<file path="src/rtl/adder_pkg.sv">
// Shared constants and the Phase state encoding for the board adder entry sequencer.
// The testbench decodes Phase with the same enum.
package adder_pkg;

    localparam int WIDTH = 4;

    typedef enum logic [1:0] {
        IDLE   = 2'd0,
        HAVE_A = 2'd1,
        ADD    = 2'd2,
        SHOW   = 2'd3
    } phase_e;

endpackage

</file>
<file path="src/rtl/adder_entry_ctrl_btn_debounce.sv">
// Push-button conditioner: 2-FF synchronizer, stability counter, and a one-cycle
// registered pulse on each accepted 0->1 level change.
module btn_debounce #(
    parameter int DEBOUNCE_CYCLES = 16
) (
    input  logic Clk,
    input  logic Rst,
    input  logic BtnRaw,
    output logic Press
);

    localparam int CW = (DEBOUNCE_CYCLES > 1) ? $clog2(DEBOUNCE_CYCLES) : 1;
    localparam logic [CW-1:0] LAST = CW'(DEBOUNCE_CYCLES - 1);

    logic          sync1_q, sync2_q;
    logic          stable_q, stable_d;
    logic          stable_prev_q;
    logic          press_q;
    logic [CW-1:0] cnt_q, cnt_d;

    // Any cycle where the synced level agrees with the accepted level restarts the count.
    always_comb begin
        cnt_d    = '0;
        stable_d = stable_q;
        if (sync2_q != stable_q) begin
            if (cnt_q == LAST) begin
                stable_d = sync2_q;
            end else begin
                cnt_d = cnt_q + CW'(1);
            end
        end
    end

    always_ff @(posedge Clk) begin
        if (Rst) begin
            sync1_q       <= 1'b0;
            sync2_q       <= 1'b0;
            stable_q      <= 1'b0;
            stable_prev_q <= 1'b0;
            press_q       <= 1'b0;
            cnt_q         <= '0;
        end else begin
            sync1_q       <= BtnRaw;
            sync2_q       <= sync1_q;
            stable_q      <= stable_d;
            stable_prev_q <= stable_q;
            press_q       <= stable_q & ~stable_prev_q;
            cnt_q         <= cnt_d;
        end
    end

    assign Press = press_q;

endmodule

</file>
<file path="src/rtl/adder_entry_ctrl.sv">
// Operator-entry sequencer for the 4-bit board adder: captures A then B from the
// switches on debounced presses, latches the datapath sum and flags a wrong sum.
module adder_entry_ctrl
    import adder_pkg::*;
#(
    parameter int DEBOUNCE_CYCLES = 16,
    parameter int WIDTH           = adder_pkg::WIDTH
) (
    input  logic               Clk,
    input  logic               Rst,
    input  logic [2*WIDTH-1:0] Sw,
    input  logic               Btn0,
    output logic [WIDTH-1:0]   AddA,
    output logic [WIDTH-1:0]   AddB,
    input  logic [WIDTH:0]     AddSum,
    output logic [WIDTH:0]     Output,
    output logic [1:0]         Phase,
    output logic               Valid,
    output logic               Err
);

    function automatic logic [WIDTH:0] ref_sum(input logic [WIDTH-1:0] a,
                                               input logic [WIDTH-1:0] b);
        return {1'b0, a} + {1'b0, b};
    endfunction

    logic             press;
    phase_e           state_q;
    logic [WIDTH-1:0] a_q, b_q;
    logic [WIDTH:0]   out_q;
    logic             valid_q, err_q;

    btn_debounce #(
        .DEBOUNCE_CYCLES(DEBOUNCE_CYCLES)
    ) u_db (
        .Clk    (Clk),
        .Rst    (Rst),
        .BtnRaw (Btn0),
        .Press  (press)
    );

    always_ff @(posedge Clk) begin
        if (Rst) begin
            state_q <= IDLE;
            a_q     <= '0;
            b_q     <= '0;
            out_q   <= '0;
            valid_q <= 1'b0;
            err_q   <= 1'b0;
        end else begin
            case (state_q)
                IDLE: begin
                    if (press) begin
                        a_q     <= Sw[WIDTH-1:0];
                        out_q   <= {1'b0, Sw[WIDTH-1:0]};
                        err_q   <= 1'b0;
                        state_q <= HAVE_A;
                    end
                end
                HAVE_A: begin
                    if (press) begin
                        b_q     <= Sw[2*WIDTH-1:WIDTH];
                        state_q <= ADD;
                    end
                end
                // Operands have been on AddA/AddB for a full cycle, so AddSum is settled here.
                ADD: begin
                    out_q   <= AddSum;
                    valid_q <= 1'b1;
                    err_q   <= (AddSum != ref_sum(a_q, b_q));
                    state_q <= SHOW;
                end
                SHOW: begin
                    if (press) begin
                        a_q     <= Sw[WIDTH-1:0];
                        out_q   <= {1'b0, Sw[WIDTH-1:0]};
                        valid_q <= 1'b0;
                        err_q   <= 1'b0;
                        state_q <= HAVE_A;
                    end
                end
                default: state_q <= IDLE;
            endcase
        end
    end

    assign AddA   = a_q;
    assign AddB   = b_q;
    assign Output = out_q;
    assign Phase  = state_q;
    assign Valid  = valid_q;
    assign Err    = err_q;

endmodule

</file>
<file path="config.mk">
export PLATFORM = asap7
export DESIGN_NAME = adder_entry_ctrl
export DESIGN_NICKNAME = d
export VERILOG_FILES = /design/src/rtl/adder_pkg.sv /design/src/rtl/adder_entry_ctrl_btn_debounce.sv /design/src/rtl/adder_entry_ctrl.sv
export SDC_FILE = /design/constraint.sdc
export NUM_CORES = 1
export LEC_CHECK = 0
export ABC_AREA = 0
export BUFFER_PORTS_ARGS = -buffer_cell BUFx2_ASAP7_75t_R
export CAP_MARGIN = 20
export CORE_MARGIN = 1
export CORE_UTILIZATION = 28
export CORNER = TC
export DETAILED_ROUTE_END_ITERATION = 8
export GPL_TIMING_DRIVEN = 0
export SYNTH_ARGS = -nofsm -noshare
export SYNTH_HDL_FRONTEND = slang
export SYNTH_SLANG_ARGS = --single-unit
export TNS_END_PERCENT = 1
</file>
<file path="constraint.sdc">
# times in ps, capacitances in fF
create_clock -name Clk -period 370 [get_ports Clk]
set_input_delay 18.5 -clock Clk [delete_from_list [all_inputs] [get_ports Clk]]
set_output_delay 18.5 -clock Clk [all_outputs]
set_load 3 [all_outputs]
</file>
## Yosys cells after proc, flatten, opt, wreduce, memory -nomap -nowiden

Index checks and enable logic that the tools add are counted.

| operators by class | value |
|---|---|
| bitwise operators | 3 |
| magnitude comparators | 0 |
| add/subtract/negate cells | 2 |
| muxes and demuxes | 8 |
| divide/modulo/power cells | 0 |
| shifts and indexed selects | 0 |
| multipliers | 0 |
| reduce and logical (&&, ||, !) cells | 11 |
| eq/ne operators | 9 |

Operators with widths:

| kind | number |
|---|---|
| AND reduction 2 bit | 6 |
| one-hot mux 5 bit (2 select lines) | 1 |
| inequality test 2 x 1 -> 1 bit, second input constant | 3 |
| one-hot mux 2 bit (3 select lines) | 1 |
| adder 4 x 4 -> 5 bit | 1 |
| 2-to-1 mux 5 bit | 1 |
| inequality test 5 bit | 1 |
| adder 4 x 1 -> 4 bit, second input constant | 1 |
| == test 2 bit, second input constant | 2 |
| == test 4 bit, second input constant | 1 |
| 2-to-1 mux 2 bit | 2 |
| one-hot mux 1 bit (2 select lines) | 2 |
| nonzero test 2 bit | 2 |
| OR reduction 3 bit | 1 |
| == test 2 x 1 -> 1 bit, second input constant | 1 |
| zero test 2 bit | 1 |
| inverter 1 bit | 2 |
| OR reduction 2 bit | 1 |
| bitwise AND 1 bit | 1 |
| 2-to-1 mux 1 bit | 1 |
| inequality test 1 bit | 1 |

| storage, ports and cells | value |
|---|---|
| output and inout port bits | 17 |
| input port bits | 16 |
| bits in registers | 26 |
| logic and storage cells | 45 |
| memory bits (read-only) | 0 |
| memories | 0 |
| memory bits (writable) | 0 |
| latch bits | 0 |

## Logic depth before layout (Yosys ltp)

Gate-level depths: netlist (run 1).

| logic depth | value |
|---|---|
| depth in word-level cells | 4 |
| depth in mapped cells | 8 |
| gate-level depth less buffers | 8 |

## Cells and area by module

A second synthesis (run 1) with hierarchy kept.

| unflattened totals | value |
|---|---|
| cells, all modules | 136 |
| area, all modules | 18.619 um^2 |

Modules (own cells, without submodules):

| module | area an instance (um^2) | cells each | instances | sequential area each (um^2) |
|---|---|---|---|---|
| adder_entry_ctrl | 14.099 | 108 | 1 | 4.957 |
| btn_debounce | 4.520 | 28 | 1 | 2.624 |

## Least setup slack after synthesis (run 1)

No wires, ideal clock.

| timing path | value |
|---|---|
| path type | register to register |
| start | reg b_q[0] (netlist: AddB[0]) |
| end | reg err_q (netlist: Err) |
| buffers on the path | 0 |
| required time | 361.7 ps |
| period minus slack after synthesis | 280.0 ps |
| library setup time | 8.3 ps |
| arrival time | 271.6 ps |
| stages on the path, launching flop included | 9 |
| path slack | 90.0 ps |
| cell sequence | DFFHQNx1 -> OR2x2 -> INVx1 -> FAx1 -> MAJx2 -> MAJx2 -> XOR2x2 -> AND5x2 -> AOI221x1 |

| between the ends | value |
|---|---|
| cells in the longest elaborated chain, start to end | 3 |

Ends and longest elaborated chain:

| what | RTL line | RTL |
|---|---|---|
| from (decl) | adder_entry_ctrl.sv:29 | `logic [WIDTH-1:0] a_q, b_q;` |
| from (signal assigned) | adder_entry_ctrl.sv:62 | `b_q <= Sw[2*WIDTH-1:WIDTH];` |
| adder 4 x 4 -> 5 bit | adder_entry_ctrl.sv:24 | `return {1'b0, a} + {1'b0, b};` |
| inequality test 5 bit | adder_entry_ctrl.sv:70 | `err_q <= (AddSum != ref_sum(a_q, b_q));` |
| one-hot mux 1 bit (2 select lines) | adder_entry_ctrl.sv:51 | `case (state_q)` |
| to (signal assigned) | adder_entry_ctrl.sv:70 |  |
| to (decl) | adder_entry_ctrl.sv:31 | `logic valid_q, err_q;` |

No other way between the ends.
A chain may end at the register's enable or synchronous reset.

## Worst setup path after layout (run 1)

Same ends and word-level chain as after synthesis.

==> impl_results.md, run 1 <==
- Core ar.: 62.58 µm²
- Die Wd: just over 10 µm
- Top cell type's share of synthesized area: 0.4163
- DPL Wire Length: 248.8 µm
- CP dominant cell by count: MAJx2
- Post-route minimum period: ~300 ps
- Worst-Skew Late Latency: 50 ps
- Synthesized instance count: roughly 130
- Clock Sinks: 26
- Vias in the first global route: around 1200
- Synth-to-Final Area Change: 28.91%
- Starting Density: 0.2910
- Setup ws final: 74.22 ps
- Nets@finish: 195
- Crit path DAT: 344 ps
- Total global routing overflow: 0
- CTS tree: done
- Most common cell in the netlist: DFFHQNx1
- Worst path slowest cell: DFFHQNx1
- Leakage: 22.77 nW
- Worst min-delay path class: in -> reg
- Hold Violations, Final: 0
- Crit start category: flop
- Fillers: 318
- Async SR Flop Fraction: 0
- Post_cts resized: 0
- Largest net degree at the start of global routing: 16
- Routed vias/inst: between 4 and 5
- Worst-path maximum fanout: 4
- Root Driver: BUFx2
- Fin Setup TNS: 0 ps
- Synth Warn #: 1
- First-pass GRT wire length: about 530 µm
- Multi-input gate area: 8.996 µm²
- Rows: 29
- Setup CP Type: reg -> reg
- Synth area leaders: DFFHQNx1 (42%), NAND2x1 (7.2%), XNOR2x2 (6.2%), OA211x2 (5.8%), XOR2x2 (5.3%)
- Element type at the critical path end: flop
- Synth Net Count: 145
- Via count: around 1200
- Status: finished, final reports clean
- DRT iter0 DRCs: 1
- Crit path cell chain: OR2x2, INVx1, FAx1, MAJx2, MAJx2, XOR2x2, AND5x2, AOI221x1
- I/O pins: 33
- CP top delay family: adder cells
- Ant diodes: 0
- Overall Global Routing Usage: 0.04132
- Die Y: 10.06 µm
- Leading area contributor after synthesis: DFFHQNx1
- Setup violations, final: 0
- Clock transition at path regs: 45 ps
- Delay of the slowest critical-path stage: 74 ps
- Post-synth top cells: DFFHQNx1 (26), INVx1 (17), NAND2x1 (15)
- Sequential element share of the synthesized area: 0.4163
- Fmax: 3381 MHz
- P per Cell Area: roughly 5500 mW/mm²
- DRC viols: 0
- WL/cell: roughly 1.3 µm
- Total power: 0.0001290 W
- Crit path required time: roughly 420 ps
- TritonCTS buffer count: 3
- Ratio of cells with drive above 1 in the final layout: 0.5763
- Period utilization: 0.7994
- Total wire length: 315 µm
- # H-tree levels: 1
- Register area: 7.582 µm²
- Post-CTS repair timing setup buffer count: 0
- Synth Cell Area: 18.21 µm²
- Worst path bufs/invs: 1
- Deepest clock path buffer count: 2
- Avg Cell Area, Syn: 0.1423 µm²
- Gpl congestion: 0.4930
- Max-slew headroom: 0.8122
- Unique masters post-synth: 26
- Worst Tran Pin Value: approximately 60 ps
- Post-place setup slack: 79.39 ps
- #FFs+latches synth: 26
- Clk_skew: 4.181 ps
- Number of port buffers: 31
- Die area: 101.3 µm²
- Fin. max-slew vios: 0
- Top FF cell, synth: DFFHQNx1
- Max VDD drop: 1.118 mV
- Post-DRT Antenna Nets: 0
- First drt pass iteration count: 2
- Max cap viols: 0
- RSZ-0062 raised after global routing: no
==> flip-flops by register name (all words and copies together), names as in the netlist <==
signal              count
u_db.Press              1
u_db.sync2_q            1
Valid                   1
u_db.cnt_q              4
AddA                    4
Err                     1
AddB                    4
u_db.sync1_q            1
u_db.stable_prev_q      1
Output                  5
Phase                   2
u_db.stable_q           1
==> placed cells by master, fill, tap and decap left out, drive strengths merged <==
master	netlist	layout
AND3	4	4
NAND2	16	16
OA21	5	5
XNOR2	7	7
FA	1	1
OR2	3	3
DFFHQN	26	26
MAJ	5	5
AOI21	2	2
NOR2	2	2
AOI221	1	1
AND2	8	8
AO32	1	1
OR3	2	2
BUF	5	53
XOR2	7	7
OAI21	3	3
AND5	1	1
OA211	9	9
INV	20	21
==> tightest hold or removal path: cells and delay by family <==
kind / cells / cell delay [ps]
AOI/OAI and AO/OA: 1 / 23
and+or+nand+nor: 1 / 19
buffers and inverters: 1 / 15
==> timing repair <==
action / 4_1_cts / 5_1_grt
endpoints found under the setup margin: 0 / 0
hold buffers: 13 / 1
endpoints found under the hold margin: 14 / 1
==> cell type report <==
class / instances / share of cell area
Tap cell: 58 / 0.07205
Clock buffer: 3 / 0.009317
Timing Repair Buffer: 45 / 0.1398
Inverter: 20 / 0.04286
Clock inverter: 1 / 0.003106
Multi-Input combinational cell: 77 / 0.3832
Sequential cell: 26 / 0.3230
Buffer: 5 / 0.02671
==> kinds of logic after synthesis <==
logic type,after synthesis,synth area share
DFF,26,0.4163
buffers and inverters,25,0.08967
and+or+nand+nor,36,0.1873
adders and majority gates,6,0.04724
AOI/OAI and AO/OA,21,0.1353
xor gates and xnor gates,14,0.1241
==> worst paths after layout <==
path,slack (ps),end,cells after the start,start
min reg2reg,49,u_db.sync2_q$_SDFF_PP0_,1,u_db.sync1_q$_SDFF_PP0_
min,2,AddA[2]$_SDFFE_PP0P_,3,Sw[2]
max reg2reg,74,Err$_SDFFE_PP0P_,8,AddB[0]$_SDFFE_PP0P_
max,74,Err$_SDFFE_PP0P_,8,AddB[0]$_SDFFE_PP0P_
==> power by group <==
group | leakage, nW | total [W] | switching (W) | internal (W)
sequential | 5.70 | 0.0000829 | 0.000000293 | 0.0000826
clock | 0.281 | 0.0000350 | 0.0000253 | 0.00000964
combinational | 16.8 | 0.0000112 | 0.00000395 | 0.00000720
total | 22.8 | 0.000129 | 0.0000296 | 0.0000995
==> through the flow <==
step,instances,util,hold WS [ps],instance area [µm²]
final,235,0.3751,2.141,23.47
after global routing,235,0.3751,0.2730,23.47
after CTS,234,0.3740,1.235,23.40
after detailed placement,217,0.3541,41.28,22.16
after global placement,217,0.3541,41.16,22.16
after floorplan,128,-,24.55,18.21
==> metal layers <==
layer,GRT usage,routed length (µm),vias up
M1,-,-,502
M2,0.09550,144,599
M3,0.07411,137,46
M4,0.01582,21,18
M5,0.01733,12,0
M6,0,0,0
M7,0,0,-
Note: power is estimated with default switching activity, not from simulation.
==> run 2, diff against run 1 <==
==> constraint.sdc (replaced) <==
# times in ps, capacitances in fF
create_clock -name Clk -period 260 [get_ports Clk]
set_input_delay 13 -clock Clk [delete_from_list [all_inputs] [get_ports Clk]]
set_output_delay 13 -clock Clk [all_outputs]
set_load 3 [all_outputs]
==> run 2 against run 1 <==
Compared with the run above: the flow now finishes with violations (setup timing); critical path type unchanged; clock skew rose by 0.87 ps; sequential share of layout area shrank 1.1 points; total power grew 45%; highest routed layer unchanged; via count rose by 6.1%.
==> impl_results.md, run 2 (synthesis gave the netlist of run 1 again) <==
- Worst reg2reg setup slack: -18 ps (-93 ps)
- Status: complete, but fails checks
- Starting Density: 0.2910 (unchanged)
- CP dominant cell by count: MAJx2
- Element type at the critical path end: flop
- CP top delay family: adder cells
- Wire length on M2: 138 µm (-4.2%)
- Ratio of cells with drive above 1 in the final layout: 0.6096 (+0.03335)
- Critical Path Sink: Err$_SDFFE_PP0P_
- Fmax: 3591 MHz (+6.2%)
- Synth-to-Final Area Change: 33.31%
- Clk_skew: 5.051 ps (+0.8695 ps)
- Post-DRT Antenna Nets: 0 (unchanged)
- Delay of the slowest critical-path stage: 63 ps (-11 ps)
- DR WL M4: 27 µm (+29%)
- Rows: 29 (unchanged)
- Worst Tran Pin Value: 60.01 ps (-0.07550 ps)
- CTS tree: done
- Crit start category: flop
- Failing checks: setup timing
- Total wire length: 341 µm (+8.3%)
- Post-route minimum period: 278.5 ps (-17.31 ps)
- Core ar.: 62.58 µm² (unchanged)
- Die Wd: 10.06 µm (unchanged)
- Worst path bufs/invs: 1 (unchanged)
- Max-slew headroom: 0.8125 (about the same)
- Worst path slowest cell: DFFHQNx1
- Worst min-delay path class: in -> reg
- Overall Global Routing Usage: 0.04355 (+0.002223)
- Crit. Startpoint: AddB[0]$_SDFFE_PP0P_
- Crit path cell chain: OR2x2, INVx2, FAx1, MAJx2, MAJx2, XOR2x2, AND5x2, AOI221x1
- Largest register FFs: 5 (unchanged)
- Worst-path maximum fanout: 2 (-2)
- Fin. max-slew vios: 0 (unchanged)
- Clock transition at path regs: 47 ps (+2 ps)
- DPL Wire Length: 247.5 µm (-0.52%)
- Setup violations, final: 1 (+1)
- Die area: 101.3 µm² (unchanged)
- Worst-Skew Late Latency: 52 ps (+2 ps)
- Via count: 1236 (+6.1%)
- Nets@finish: 205 (+5.1%)
- M3 wire len: 160 µm (+17%)
- Worst R2R End: Err$_SDFFE_PP0P_
- DRC viols: 0 (unchanged)
- I/O pins: 33 (unchanged)
- Vias in the first global route: 1231 (+4.6%)
- Setup CP Type: reg -> reg
- WL/cell: 1.392 µm (+3.8%)
- TritonCTS buffer count: 3 (unchanged)
- Hold Violations, Final: 0 (unchanged)
- Ant diodes: 0 (unchanged)
- Deepest clock path buffer count: 2 (unchanged)
- First drt pass iteration count: 2 (unchanged)
- Root Driver: BUFx2
- First-pass GRT wire length: 546 µm (+3.8%)
- Clock Sinks: 26 (unchanged)
- Routed vias/inst: 5.045 (+1.8%)
- Number of port buffers: 31 (unchanged)
- Critical Path Stages: 8 (unchanged)
- Max VDD drop: 1.736 mV (+55%)
- P per Cell Area: 7698 mW/mm² (+40%)
- DRT iter0 DRCs: 18 (+17)
- Most frequent cells in the layout: BUFx2 (58), DFFHQNx1 (26), INVx1 (15), NAND2x1 (15), OA211x2 (9)
- Crit path required time: 309 ps (-109 ps)
- Fillers: 306 (-3.8%)
- Gpl congestion: 0.5045 (+2.3%)
- Leakage: 23.97 nW (+5.3%)
- Setup ws final: -18.47 ps (-92.69 ps)
- Period utilization: 1.071 (+0.2716)
- Hold Crit Depth: 4 (+1)
- Commonest non-fill, non-tap cell in the layout: BUFx2
- RSZ-0062 raised after global routing: yes
- Largest net degree at the start of global routing: 16 (unchanged)
- # H-tree levels: 1 (unchanged)
- Max cap viols: 0 (unchanged)
- Total global routing overflow: 0 (unchanged)
- Hold_ws: 4.071 ps (+1.930 ps)
- Die Y: 10.06 µm (unchanged)
- FF-to-FF path depth: 8 (unchanged)
- Reg2reg start: AddB[0]$_SDFFE_PP0P_
- Crit path DAT: 327 ps (-17 ps)
- Post-place setup slack: -29.91 ps (-109.3 ps)
-- run 2: per-stage QoR --
step / util / TNS [ps] / std cells / total power, W / area (µm²)
2_1_floorplan: - / -18.34 / 128 / 0.0001312 / 18.23
3_3_place_gp: 0.3544 / -29.98 / 217 / 0.0001361 / 22.18
3_5_place_dp: 0.3544 / -29.91 / 217 / 0.0001361 / 22.18
4_1_cts: 0.3833 / -19.38 / 241 / 0.0001869 / 23.98
5_1_grt: 0.3879 / -30.39 / 245 / 0.0001922 / 24.28
6_report: 0.3879 / -18.47 / 245 / 0.0001869 / 24.28
-- run 2: per-layer routing --
metal,share of wire,vias up,GRT usage
M7,0,-,0
M6,0,0,0
M5,0.041,0,0.01817
M4,0.079,20,0.02149
M3,0.47,54,0.08412
M2,0.40,642,0.08934
M1,-,520,-
-- run 2: worst reg2reg max path, stage by stage (launching register included) --
cell and delay [ps]:
DFFHQNx1 63, OR2x2 31, INVx2 10, FAx1 25, MAJx2 36, MAJx2 29, XOR2x2 34, AND5x2 31
AOI221x1 15
-- run 2: where the power goes --
part,internal (W),switching (W)
clock network,0.0000137,0.0000374
logic,0.0000116,0.00000614
registers,0.000118,0.000000417
total,0.000143,0.0000440
-- run 2: how the worst min path moves through the flow --
| stage | slack [ps] | start | end |
|---|---|---|---|
| final | 4 | Btn0 | u_db.sync1_q$_SDFF_PP0_ |
| after CTS | 1 | Sw[6] | AddB[2]$_SDFFE_PP0P_ |
| after floorplan | 19 | Btn0 | u_db.sync1_q$_SDFF_PP0_ |
| after detailed placement | 36 | Btn0 | u_db.sync1_q$_SDFF_PP0_ |
| after global routing | 2 | Btn0 | u_db.sync1_q$_SDFF_PP0_ |
| after global placement | 36 | Btn0 | u_db.sync1_q$_SDFF_PP0_ |
-- run 2: final cells by class --
type	instances	area (µm²)	area share
inverter	20	1.035	0.04264
clock inverter	1	0.07290	0.003003
tap	58	1.691	0.06967
multi-input combinational	77	8.996	0.3706
sequential	26	7.582	0.3123
clock buffer	3	0.2187	0.009009
buffer	5	0.6269	0.02583
timing repair buffer	55	4.053	0.1670
-- run 2: repair_timing --
| item | in CTS | in global routing |
|---|---|---|
| hold buffers | 17 | 4 |
| setup endpoints to repair | 1 | 1 |
| hold endpoints to repair | 20 | 4 |
| resized for setup | 1 | 0 |
| pin swaps | 0 | 0 |
| setup buffers | 3 | 0 |
==> run 3, diff against run 2 <==
--- a/config.mk
+++ b/config.mk
@@ -12,8 +12,10 @@
 export CORE_UTILIZATION = 28
 export CORNER = TC
 export DETAILED_ROUTE_END_ITERATION = 8
-export GPL_TIMING_DRIVEN = 0
+export GPL_TIMING_DRIVEN = 1
 export SYNTH_ARGS = -nofsm -noshare
 export SYNTH_HDL_FRONTEND = slang
+export SYNTH_HIERARCHICAL = 1
+export SYNTH_MINIMUM_KEEP_SIZE = 0
 export SYNTH_SLANG_ARGS = --single-unit
 export TNS_END_PERCENT = 1
==> run 3 against run 2 <==
Compared with the run above: the flow still finishes with violations (setup timing); synthesized area grew 2.2%; synthesized cell count grew 6.3%; first-iteration DRC count shrank 11%; total power grew 0.20%; non-clock buffer count shrank 5; clock skew shrank 0.41 ps; critical path type unchanged; critical endpoint unchanged.
==> impl_results.md, run 3 <==
- Status: complete, but fails checks
- Failing checks: setup timing
- Overall Global Routing Usage: 0.04244 (-0.001110)
- Max VDD drop: 2.368 mV (+36%)
- Clk pwr share: 0.290 (+0.016)
- Post-synth top cells: DFFHQNx1 (26), INVx1 (19), OA211x2 (14)
- Worst Tran Pin Value: 90.98 ps (+30.97 ps)
- Leading area contributor after synthesis: DFFHQNx1
- Cell Area, Placed: 23.12 µm² (+4.3%)
- P per Cell Area: 7694 mW/mm² (about the same)
- Die area: 103.1 µm² (+1.8%)
- DPL Wire Length: 283.8 µm (+15%)
- First drt pass iteration count: 2 (unchanged)
- Sw Share: 0.2230 (-0.01236)
- Hold_ws: 1.014 ps (-3.057 ps)
- Most frequent cells in the layout: BUFx2 (47), DFFHQNx1 (26), INVx1 (17)
- TritonCTS buffer count: 3 (unchanged)
- I/O pins: 33 (unchanged)
- DRT iter0 DRCs: 16 (-2)
- Sequential power share: 0.631 (about the same)
- Clock transition at path regs: 44 ps (-3 ps)
- Most common cell in the netlist: DFFHQNx1
- Clock Sinks: 26 (unchanged)
- Worst-Skew Late Latency: 51 ps (about the same)
- Comb power frac: 0.080 (-0.015)
- Fillers: 325 (+6.2%)
- RSZ-0062 raised after global routing: yes
- Hold Violations, Final: 0 (unchanged)
- Die Wd: 10.15 µm (+0.89%)
- Clk_skew: 4.642 ps (-0.4083 ps)
- Synth Warn #: 33 (+32)
- Gpl congestion: 0.5218 (+3.4%)
- Commonest non-fill, non-tap cell in the layout: BUFx2
- Largest register FFs: 5 (unchanged)
- Worst R2R End: Err$_SDFFE_PP0P_
- Routed vias/inst: 5.194 (+2.9%)
- CTS tree: done
- Leakage: 24.11 nW (+0.59%)
- Root Driver: BUFx2
- Reg2reg start: AddA[0]$_SDFFE_PP0P_
- Nets@finish: 208 (+1.5%)
- Fmax: 3705 MHz (+3.2%)
- Worst-path maximum fanout: 2 (unchanged)
- Top FF cell, synth: DFFHQNx1
- Max cap viols: 0 (unchanged)
- Total wire length: 346 µm (+1.5%)
- Element type at the critical path end: flop
- Ratio of cells with drive above 1 in the final layout: 0.5316 (-0.07805)
- Ant diodes: 0 (unchanged)
- First-pass GRT wire length: 546 µm (unchanged)
- Crit start category: flop
- Post-DRT Antenna Nets: 0 (unchanged)
- Synth Cell Area: 18.62 µm² (+2.2%)
- Largest net degree at the start of global routing: 17 (+1)
- Die Y: 10.15 µm (+0.89%)
- Post-Layout Inst Area: 24.33 µm² (+0.24%)
- Post-route minimum period: 269.9 ps (-8.576 ps)
- Internal: 0.0001455 W (+1.8%)
- Total global routing overflow: 0 (unchanged)
- Setup CP Type: reg -> reg
- DRC viols: 0 (unchanged)
- Sequential element share of the synthesized area: 0.4072 (-0.009129)
- NetSw: 0.00004175 W (-5.1%)
- Core ar.: 63.42 µm² (+1.4%)
- Critical Path Sink: Err$_SDFFE_PP0P_
- Synth Net Count: 153 (+5.5%)
- Crit. Startpoint: AddA[0]$_SDFFE_PP0P_
- Vias in the first global route: 1209 (-1.8%)
- Synthesized instance count: 136 (+6.3%)
- Number of port buffers: 32 (+3.2%)
- #FFs+latches synth: 26 (unchanged)
- Setup violations, final: 1 (unchanged)
- Crit path DAT: 325 ps (-2 ps)
- Via count: 1288 (+4.2%)
- # H-tree levels: 1 (unchanged)
- WL/cell: 1.395 µm (+0.24%)
- Top cell type's share of synthesized area: 0.4072 (-0.009129)
- FF-to-FF path depth: 6 (-2)
- Unique masters post-synth: 29 (+12%)
- Crit path required time: 315 ps (+6 ps)
- Period utilization: 1.038 (-0.03299)
- Deepest clock path buffer count: 2 (unchanged)
- Starting Density: 0.2936 (+0.002567)
- Fin. max-slew vios: 0 (unchanged)
- Rows: 29 (unchanged)
- Async SR Flop Fraction: 0 (unchanged)
- Worst reg2reg setup slack: -10 ps (+9 ps)
- Worst min-delay path class: in -> reg
- Setup ws final: -9.898 ps (+8.576 ps)
- Avg Cell Area, Syn: 0.1369 µm² (-3.8%)
- Synth-to-Final Area Change: 30.69%
- Synth area leaders: DFFHQNx1 (41%), OA211x2 (8.8%), NAND2x1 (5.2%), XNOR2x1 (4.7%), INVx1 (4.5%)
- Max-slew headroom: 0.7157 (-0.09679)
run 3: changes by cell type in the layout (fill, tap and decap cells not counted), moves of 3 or more:
| cell | change |
|---|---|
| OR2x2 | -3 |
| BUFx3 | +8 |
| AO21x1 | +9 |
| XOR2x2 | -3 |
| BUFx2 | -11 |
| OA211x2 | +5 |
| NAND2x1 | -4 |
| XNOR2x1 | +5 |
run 3: metrics by stage:
step | TNS [ps] | utilization | instances | total power [W] | setup WS, ps
after CTS | -10.87 | 0.3837 | 248 | 0.0001885 | -10.87
after global placement | -7.300 | 0.3646 | 232 | 0.0001356 | -7.300
final | -9.898 | 0.3837 | 248 | 0.0001872 | -9.898
after detailed placement | -11.09 | 0.3646 | 232 | 0.0001356 | -11.09
after floorplan | -23.14 | - | 136 | 0.0001297 | -23.14
after global routing | -17.01 | 0.3837 | 248 | 0.0001928 | -17.01
run 3: layout make-up:
class	count	area, µm²	area share
clock buffer	4	0.3353	0.01378
inverter	21	0.9914	0.04074
multi-input combinational	84	9.564	0.3931
sequential	26	7.582	0.3116
tap	58	1.691	0.06950
timing repair buffer	55	4.170	0.1714
run 3: how the worst min path moves through the flow:
stage | start | to | slack [ps] | depth (start not counted)
6_report | AddSum[4] | Output[4]$_SDFFE_PP0P_ | 1 | 3
5_1_grt | Sw[6] | AddB[2]$_SDFFE_PP0P_ | 0.2 | 3
4_1_cts | AddSum[4] | Output[4]$_SDFFE_PP0P_ | 0.7 | 3
3_5_place_dp | Btn0 | u_db/sync1_q$_SDFF_PP0_ | 36 | 2
3_3_place_gp | Btn0 | u_db/sync1_q$_SDFF_PP0_ | 36 | 2
2_1_floorplan | Rst | Phase[1]$_SDFFE_PP0P_ | 8 | 1
run 3: power groups by stage:
| stage | clock network (W) | registers [W] | logic [W] |
|---|---|---|---|
| 2_1_floorplan | 0 | 0.000124 | 0.00000610 |
| 3_3_place_gp | 0 | 0.000124 | 0.0000120 |
| 3_5_place_dp | 0 | 0.000124 | 0.0000119 |
| 4_1_cts | 0.0000554 | 0.000118 | 0.0000150 |
| 5_1_grt | 0.0000591 | 0.000118 | 0.0000156 |
| 6_report | 0.0000542 | 0.000118 | 0.0000149 |
run 3: kinds of logic after synthesis:
kind of cell	synth area share
compound gates	0.1895
buf+inv	0.07909
simple gates	0.1668
xor+xnor	0.1253
flops	0.4072
fa+ha+maj	0.03211
run 3: critical path, stage by stage (launching register included):
cell      delay (ps)
DFFHQNx1          63
NOR2x1            19
FAx1              53
XNOR2x2           41
OR3x1             28
OR4x1             36
OA211x2           35
run 3: layer usage:
metal  share of wire  wire length (µm)  vias to the layer above  GRT usage
M1                 -                 -                      549          -
M2              0.42               144                      661    0.09800
M3              0.43               148                       63    0.07647
M4              0.12                40                       15    0.01853
M5             0.032                11                        0    0.01553
M6                 0                 0                        0          0
M7                 0                 0                        -          0
run 3: what timing repair did:
action | in CTS | in global routing
gates resized for setup | 0 | 0
setup buffers | 0 | 0
pin swaps | 1 | 0
setup endpoints to repair | 1 | 1
endpoints found under the hold margin | 16 | 0
hold buffers | 12 | 0
